**src/rtl/mux_rr_arbiter_pkg.sv**
```systemverilog
// Shared types and constants for the round-robin multiplexer arbiter.
package mux_rr_arbiter_pkg;

   localparam int unsigned NUM_REQ = 4;
   localparam int unsigned SEL_W   = 2;

   typedef enum logic {
      ST_IDLE  = 1'b0,
      ST_GRANT = 1'b1
   } arb_state_e;

   // One-hot decode of a requester index.
   function automatic logic [NUM_REQ-1:0] onehot(input logic [SEL_W-1:0] idx);
      onehot = NUM_REQ'(1) << idx;
   endfunction

endpackage

```
**src/rtl/mux_rr_arbiter_if.sv**
```systemverilog
// Request/data/grant bundle between requesters and the arbiter.
interface mux_rr_arbiter_if;
   import mux_rr_arbiter_pkg::*;

   logic [NUM_REQ-1:0] req;
   logic [NUM_REQ-1:0] d;
   logic [NUM_REQ-1:0] grant;
   logic [SEL_W-1:0]   sel;
   logic               valid;
   logic               out;

   modport master (
      output req,
      output d,
      input  grant,
      input  sel,
      input  valid,
      input  out
   );

   modport slave (
      input  req,
      input  d,
      output grant,
      output sel,
      output valid,
      output out
   );

endinterface

```
**src/rtl/mux_rr_arbiter_mux4.sv**
```systemverilog
// Behavioral 4:1 one-bit multiplexer; a2:a1 selects i1..i4.
module mux_rr_arbiter_mux4 (
   output logic out,
   input  logic a1,
   input  logic a2,
   input  logic i1,
   input  logic i2,
   input  logic i3,
   input  logic i4
);

   always_comb begin
      out = 1'b0;
      case ({a2, a1})
         2'b00:   out = i1;
         2'b01:   out = i2;
         2'b10:   out = i3;
         default: out = i4;
      endcase
   end

endmodule

```
**src/rtl/mux_rr_arbiter.sv**
```systemverilog
// Round-robin arbiter owning the 4:1 mux select; holds a grant while requested,
// bounded by MAX_HOLD consecutive cycles when another requester is waiting.
module mux_rr_arbiter
   import mux_rr_arbiter_pkg::*;
#(
   parameter int unsigned MAX_HOLD = 4
) (
   input logic             clk,
   input logic             reset_n,
   mux_rr_arbiter_if.slave bus
);

   localparam int unsigned      CNT_W   = (MAX_HOLD > 1) ? $clog2(MAX_HOLD) : 1;
   localparam logic [CNT_W-1:0] CNT_MAX = CNT_W'(MAX_HOLD - 1);

   // First requesting index searching p, p+1, p+2, p+3 (mod 4).
   function automatic logic [SEL_W-1:0] pick(input logic [SEL_W-1:0]   p,
                                             input logic [NUM_REQ-1:0] r);
      logic [SEL_W-1:0] idx;
      pick = p;
      for (int i = NUM_REQ - 1; i >= 0; i--) begin
         idx = p + SEL_W'(i);
         if (r[idx]) pick = idx;
      end
   endfunction

   arb_state_e         state_q, state_nxt;
   logic [SEL_W-1:0]   ptr_q, ptr_nxt;
   logic [SEL_W-1:0]   own_q, own_nxt;
   logic [CNT_W-1:0]   cnt_q, cnt_nxt;
   logic [NUM_REQ-1:0] grant_q, grant_nxt;
   logic               valid_q, valid_nxt;
   logic               others;
   logic               release_c;
   logic [SEL_W-1:0]   next_own;
   logic               mux_y;

   assign others = |(bus.req & ~onehot(own_q));

   always_ff @(posedge clk or negedge reset_n) begin
      if (!reset_n) begin
         state_q <= ST_IDLE;
         ptr_q   <= '0;
         own_q   <= '0;
         cnt_q   <= '0;
         grant_q <= '0;
         valid_q <= 1'b0;
      end else begin
         state_q <= state_nxt;
         ptr_q   <= ptr_nxt;
         own_q   <= own_nxt;
         cnt_q   <= cnt_nxt;
         grant_q <= grant_nxt;
         valid_q <= valid_nxt;
      end
   end

   always_comb begin
      state_nxt = state_q;
      ptr_nxt   = ptr_q;
      own_nxt   = own_q;
      cnt_nxt   = cnt_q;
      grant_nxt = grant_q;
      valid_nxt = valid_q;
      release_c = 1'b0;
      next_own  = '0;

      case (state_q)
         ST_IDLE: begin
            if (|bus.req) begin
               next_own  = pick(ptr_q, bus.req);
               own_nxt   = next_own;
               grant_nxt = onehot(next_own);
               valid_nxt = 1'b1;
               cnt_nxt   = '0;
               state_nxt = ST_GRANT;
            end
         end
         ST_GRANT: begin
            release_c = !bus.req[own_q] || ((cnt_q == CNT_MAX) && others);
            if (release_c) begin
               ptr_nxt = own_q + SEL_W'(1);
               if (others) begin
                  // Search starts past the owner, so a forced release never re-grants it.
                  next_own  = pick(own_q + SEL_W'(1), bus.req);
                  own_nxt   = next_own;
                  grant_nxt = onehot(next_own);
                  cnt_nxt   = '0;
               end else begin
                  grant_nxt = '0;
                  valid_nxt = 1'b0;
                  state_nxt = ST_IDLE;
               end
            end else if (cnt_q != CNT_MAX) begin
               cnt_nxt = cnt_q + CNT_W'(1);
            end
         end
         default: state_nxt = ST_IDLE;
      endcase
   end

   mux_rr_arbiter_mux4 u_mux (
      .out (mux_y),
      .a1  (own_q[0]),
      .a2  (own_q[1]),
      .i1  (bus.d[0]),
      .i2  (bus.d[1]),
      .i3  (bus.d[2]),
      .i4  (bus.d[3])
   );

   assign bus.grant = grant_q;
   assign bus.sel   = own_q;
   assign bus.valid = valid_q;
   assign bus.out   = valid_q & mux_y;

endmodule
```
**src/flat_wrapper.sv**
```systemverilog
// flat-port wrapper written by rule: the top's interface ports become plain ports
module mux_rr_arbiter_flat import mux_rr_arbiter_pkg::*;
#(
   parameter int unsigned MAX_HOLD = 4
)
  (clk, reset_n, bus_req, bus_d, bus_grant, bus_sel, bus_valid, bus_out);
  mux_rr_arbiter_if bus_i ();
  input logic clk;
  input logic reset_n;
  input wire logic [$bits(bus_i.req)-1:0] bus_req;
  input wire logic [$bits(bus_i.d)-1:0] bus_d;
  output wire logic [$bits(bus_i.grant)-1:0] bus_grant;
  output wire logic [$bits(bus_i.sel)-1:0] bus_sel;
  output wire logic [$bits(bus_i.valid)-1:0] bus_valid;
  output wire logic [$bits(bus_i.out)-1:0] bus_out;
  assign bus_i.req = bus_req;
  assign bus_i.d = bus_d;
  assign bus_grant = bus_i.grant;
  assign bus_sel = bus_i.sel;
  assign bus_valid = bus_i.valid;
  assign bus_out = bus_i.out;
  mux_rr_arbiter #(.MAX_HOLD(MAX_HOLD)) u_core (.clk(clk), .reset_n(reset_n), .bus(bus_i));
endmodule
```
**config.mk**
```make
export PLATFORM = ihp-sg13g2
export DESIGN_NAME = mux_rr_arbiter_flat
export DESIGN_NICKNAME = d
export VERILOG_FILES = /design/src/rtl/mux_rr_arbiter_pkg.sv /design/src/rtl/mux_rr_arbiter_if.sv /design/src/rtl/mux_rr_arbiter_mux4.sv /design/src/rtl/mux_rr_arbiter.sv /design/src/flat_wrapper.sv
export SDC_FILE = /design/constraint.sdc
export NUM_CORES = 1
export LEC_CHECK = 0
export ABC_AREA = 1
export BUFFER_PORTS_ARGS = -buffer_cell sg13g2_buf_2
export CORE_AREA = 18 18 81 84
export DETAILED_ROUTE_END_ITERATION = 7
export DIE_AREA = 0 0 99 102
export PLACE_DENSITY = 0.68
export SYNTH_ARGS = -nofsm -noshare
export SYNTH_HDL_FRONTEND = slang
export SYNTH_SLANG_ARGS = --single-unit
```
**constraint.sdc**
```tcl
create_clock -name clk -period 2.3 [get_ports clk]
set_input_delay 0.345 -clock clk [delete_from_list [all_inputs] [get_ports clk]]
set_output_delay 0.345 -clock clk [all_outputs]
set_load 0.01 [all_outputs]
```
* After elaboration in Yosys (flattened, before gate mapping)
Index checks and enable logic that the tools add are counted.
W data, S select, Z words.
** Storage, ports and cells
- Bits in registers :: 12
- Bits of input ports :: 10
- Output and inout bits :: 8
- Word-level logic and storage cells :: 104
** Cells by class
- Add/subtract/negate cells :: 8
- Order comparisons :: 9
- Eq/ne operators :: 10
- Shift-type cells :: 3
- Multiplexer cells :: 53
- Bitwise logic cells :: 4
- Reduce and logical (&&, ||, !) cells :: 11
** Operator list (number)
- $mux W2 :: 20
- $lt A2 B3 Y1 const B :: 9
- $bmux W1 S2 :: 9
- $mux W1 :: 15
- $mux W4 :: 3
- $shl A1 B2 Y4 const A :: 3
- $reduce_and A3 Y1 :: 3
- $add A2 B1 Y2 const B :: 4
- $add A2 B2 Y2 const B :: 4
- $ne A2 B2 Y1 const B :: 4
- $pmux W2 S2 :: 2
- $pmux W4 S2 :: 1
- $reduce_or A4 Y1 :: 2
- $ne A3 B3 Y1 const B :: 2
- $and A4 B4 Y4 :: 1
- $eq A2 B2 Y1 const B :: 2
- $not A4 Y4 :: 1
- $pmux W1 S2 :: 2
- $reduce_and A2 Y1 :: 2
- $pmux W1 S3 :: 1
- $eq A2 B1 Y1 const B :: 1
- $logic_not A2 Y1 :: 1
- $ne A2 B1 Y1 const B :: 1
- $and A1 B1 Y1 :: 1
- 4 further kinds :: 4

* Logic depth before layout (Yosys ltp)
- Depth after elaboration :: 15
- Mapped depth :: 14
- Mapped depth without buffers :: 13

* By module
A second synthesis with hierarchy kept.
** Unflattened totals
- Cell total of the unflattened synthesis :: 188
- Area, all modules :: 2068.4 um2
** By module, submodules not included
- mux_rr_arbiter :: times used 1, cells an instance 178, area an instance 1983.1 um2, sequential area each 587.9 um2
- mux_rr_arbiter_mux4 :: times used 1, cells an instance 10, area an instance 85.3 um2, sequential area each 0.0 um2

* Least setup slack after synthesis
Ideal clock, no wire load.
- Path kind :: input port to flip-flop
- Start :: input port bus_req[0]
- End :: register u_core.grant_q[1] (netlist: u_core.bus.grant[1])
- Library setup time :: 0.124 ns
- Arrival time :: 1.011 ns
- Data required time :: 2.176 ns
- Setup slack :: 1.165 ns
- Stages :: 10
- Buffers on the path :: 0
- Cells stage by stage :: inv_1 nand2_1 nand2_2 nand4_1 nand2_1 nand2_2 a21oi_2 inv_1 nor2_1 a21oi_1
** On the way
- Longest elaborated chain between the ends :: 13
- Elaborated cells between the ends (all ways) :: 46
- Those cells by class :: eq/ne (2); shift (2); mux (35); bitwise (1); reduce/logical (6)
** RTL lines
- start: declaration :: line flat_wrapper.sv:10 : input wire logic [$bits(bus_i.req)-1:0] bus_req;
- $bmux W1 S2 :: line mux_rr_arbiter.sv:23 : if (r[idx]) pick = idx;
- $mux W1 (implied by the code) :: line mux_rr_arbiter.sv:23
- $mux W2 (4 in a row) :: line mux_rr_arbiter.sv:23
- $mux W2 :: line mux_rr_arbiter.sv:83 : if (others) begin
- $mux W2 :: line mux_rr_arbiter.sv:81 : if (release_c) begin
- $mux W2 :: line mux_rr_arbiter.sv:68 : case (state_q)
- $shl A1 B2 Y4 :: line mux_rr_arbiter_pkg.sv:14 : onehot = NUM_REQ'(1) << idx;
- $mux W4 :: line mux_rr_arbiter.sv:83
- $mux W4 :: line mux_rr_arbiter.sv:81
- $pmux W4 S2 :: line mux_rr_arbiter.sv:68
- end signal: assignment :: line mux_rr_arbiter.sv:53 : grant_q <= grant_nxt;
- end: declaration :: line mux_rr_arbiter.sv:31 : logic [NUM_REQ-1:0] grant_q, grant_nxt;
Parallel ways exist; a longest one is shown, timed or not. The select of a mux whose other input is x is not followed.
A chain may end at the register's enable or synchronous reset.

* Worst setup path after layout
- Start :: register u_core.own_q[0] (netlist: u_core.bus.sel[0])
- End :: register u_core.grant_q[1] (netlist: u_core.bus.grant[1])
** On the way
- Longest elaborated chain between the ends :: 15
- Elaborated cells between the ends (all ways) :: 34
- Those cells by class :: add/sub (4); eq/ne (1); shift (2); mux (20); bitwise (2); reduce/logical (5)
** RTL lines
- start: declaration :: line mux_rr_arbiter.sv:29 : logic [SEL_W-1:0] own_q, own_nxt;
- start signal: assignment :: line mux_rr_arbiter.sv:51 : own_q <= own_nxt;
- $add A2 B1 Y2 :: line mux_rr_arbiter.sv:85 : next_own = pick(own_q + SEL_W'(1), bus.req);
- $add A2 B2 Y2 :: line mux_rr_arbiter.sv:22 : idx = p + SEL_W'(i);
- $bmux W1 S2 :: line mux_rr_arbiter.sv:23
- $mux W1 (implied by the code) :: line mux_rr_arbiter.sv:23
- $mux W2 (4 in a row) :: line mux_rr_arbiter.sv:23
- $mux W2 :: line mux_rr_arbiter.sv:83
- $mux W2 :: line mux_rr_arbiter.sv:81
- $mux W2 :: line mux_rr_arbiter.sv:68
- $shl A1 B2 Y4 :: line mux_rr_arbiter_pkg.sv:14
- $mux W4 :: line mux_rr_arbiter.sv:83
- $mux W4 :: line mux_rr_arbiter.sv:81
- $pmux W4 S2 :: line mux_rr_arbiter.sv:68
Parallel ways exist; a longest one is shown, timed or not. The select of a mux whose other input is x is not followed.

==> run metrics <==
outcome=complete, no violations; Critical Path Sink Type=flip-flop; cell taking the most area after synthesis=dfrbpq_1; Slew Viols, Final=0; DR pass1 iterations=4; RD Place Congestion=about 0.45; sequential area share after synthesis=between 30% and 40%; period utilisation layout=between 60% and 70%; # setup viols final=0; Initial Util=about half; CP Class=flip-flop to flip-flop; MaxCap Viol Count=0; largest net degree at the start of global routing=9; worst hold path class=flip-flop to flip-flop; Cell variety after synth=29; Nets=198; vias in the first global route=about 1000; initial antenna violation count=0; # resized after CTS=0; Rel. slew slack=between 80% and 90%; Syn Area/Cell=approximately 12 um2; Ports=18; hold buffers post-CTS=0; Clock H-tree levels=1; port bufs=17; tapcells inserted=0; IR drop worst, VDD=roughly 7 mV; Die W=between 90 and 100 um; Via Count=~1100; mapped cell area=1960 um2; Worst Path Required=~2.3 ns; Final ANT Viol Nets=0; unrepaired setup endpoints after global routing=false; Fin. Hold Viols=0; Area contributors post-synth=dfrbpq_1, nand2_1, nor2_1; routed wire length=between 3000 and 4000 um; syn_nets=177; clock slew at reported path FFs=roughly 0.06 ns; CTS tree=done; WL/cell=18.3 um; Clock Path Buffers=2; Setup TNS Final=0 ns; total power=1370 uW; Vias/cell=5.89; clock latency on the worst-skew pair=~0.16 ns; Post-CTS Setup Inserts=0; Area Growth Syn to Fin=6.12%; Root Buffer=buf_2; clk sinks=12; skew final=approximately 0.0018 ns; core area=~4000 um2; Final Critical Period=1.51 ns; die area=~10000 um2; final core occ=~52%; crit path max fanout=7; Cells after Synth=roughly 170; Yosys top cell area share=30.0%; cell row count=17; share of layout cells above drive strength 1=between 15 and 20%; synth warn=1; Hold WS=about 0.31 ns; total CTS buffers=3; Max Fclk=661 MHz; max-fanout violation count=0; DRC violations left=0; pwr/cell area=between 600 and 700 nW/um2; Worst Setup Start Kind=flip-flop; dpl hpwl=roughly 2900 um; post-synthesis sequential element count=12; CP arrival=approximately 1.6 ns; DR iter-0 viols=58; grt ovf=0; chip height=approximately 100 um; Slew @ Worst Pin=just under 0.3 ns; total track usage=under 10%; Lkg Pwr=around 0.13 uW; Main synth FF type=dfrbpq_1; first-pass GRT wire length=~5800 um; number of diodes=0
==> layout by cell type, fill, tap and decap left out, drive strengths merged <==
cell type	synthesis	routed
dfrbpq	12	12
nor2b	6	6
a221oi	1	1
nand4	2	2
nand2b	7	7
nor2	20	20
and2	2	2
buf	5	24
nand3	5	5
a21oi	13	13
a22oi	1	1
inv	18	18
xnor2	1	1
nor4	1	1
mux2	1	1
nand2	52	52
nor3	4	4
xor2	1	1
a21o	2	2
o21ai	13	13
==> synthesized netlist by cell type (all sizes together), types with 2 or more instances <==
library cell and n:
nand2 52, nor2 20, inv 18, a21oi 13, o21ai 13, dfrbpq 12, nand2b 7, nor2b 6
buf 5, nand3 5, nor3 4, a21o 2, and2 2, nand4 2
==> area by class of cell <==
type | instances | area (um2)
fillers | 253 | 1930
clock buffers | 3 | 27.2
inverters | 18 | 114
repair buffers | 21 | 183
flip-flops and latches | 12 | 588
multi-input cells | 132 | 1160
==> sequential cells by signal (all words and copies together), names as in the netlist <==
register	count
u_core.bus.grant	4
u_core.bus.sel	2
u_core.cnt_q	2
u_core.ptr_q	2
u_core.bus.valid	1
u_core.state_q	1
==> worst max-delay path, stage by stage, from the launching register on <==
cell	delay (ns)
dfrbpq_1	0.24
buf_1	0.23
xnor2_1	0.27
nor2_2	0.10
nor2_2	0.07
nand2_2	0.05
nand2_2	0.04
nand3_1	0.09
nand2_1	0.09
nand3_1	0.11
a21oi_1	0.09
==> kinds of logic (layout without fill, tap and decap cells) <==
logic type	count (synthesis)	in the layout	share of synthesized area [%]
buffers and inverters	23	42	10.5
XOR/XNOR	2	2	1.48
AND/OR/NAND/NOR	99	99	42.2
multiplexers	1	1	0.927
AO/OA/AOI/OAI	30	30	14.9
flip-flops	12	12	30.0
==> per-stage QoR <==
step                area, um2  setup slack [ns]  cells
finish                   2080             0.787    186
CTS                      2080             0.777    186
detailed placement       2050             0.799    183
global route             2080             0.623    186
global placement         2050             0.809    183
floorplan                1960              1.16    167
==> metal layers <==
metal	up-vias	GRT usage [%]	wire length, um
Metal2	482	14.1	2030
Metal5	-	0	5
Metal3	31	6.76	1260
Metal4	2	0	105
Metal1	581	-	-
==> final timing paths <==
path | from | endpoint | slack (ns) | cells after the start
max in group asynchronous | reset_n | u_core.ptr_q[0]$_DFFE_PN0P_ | 1.65 | 2
max reg2reg | u_core.bus.sel[0]$_DFFE_PN0P_ | u_core.bus.grant[1]$_DFFE_PN0P_ | 0.79 | 10
min | u_core.cnt_q[1]$_DFFE_PN0P_ | u_core.cnt_q[1]$_DFFE_PN0P_ | 0.31 | 2
min reg2reg | u_core.cnt_q[1]$_DFFE_PN0P_ | u_core.cnt_q[1]$_DFFE_PN0P_ | 0.31 | 2
max | u_core.bus.sel[0]$_DFFE_PN0P_ | u_core.bus.grant[1]$_DFFE_PN0P_ | 0.79 | 10
min in group asynchronous | reset_n | u_core.state_q$_DFF_PN0_ | 0.39 | 1
==> power by group <==
part	switching, uW	internal (uW)	total (uW)
Clock	37.5	26.0	63.6
Combinational	500	336	837
Sequential	53.8	420	474
Total	592	782	1370
No activity file was read; power rests on OpenSTA's default activity.
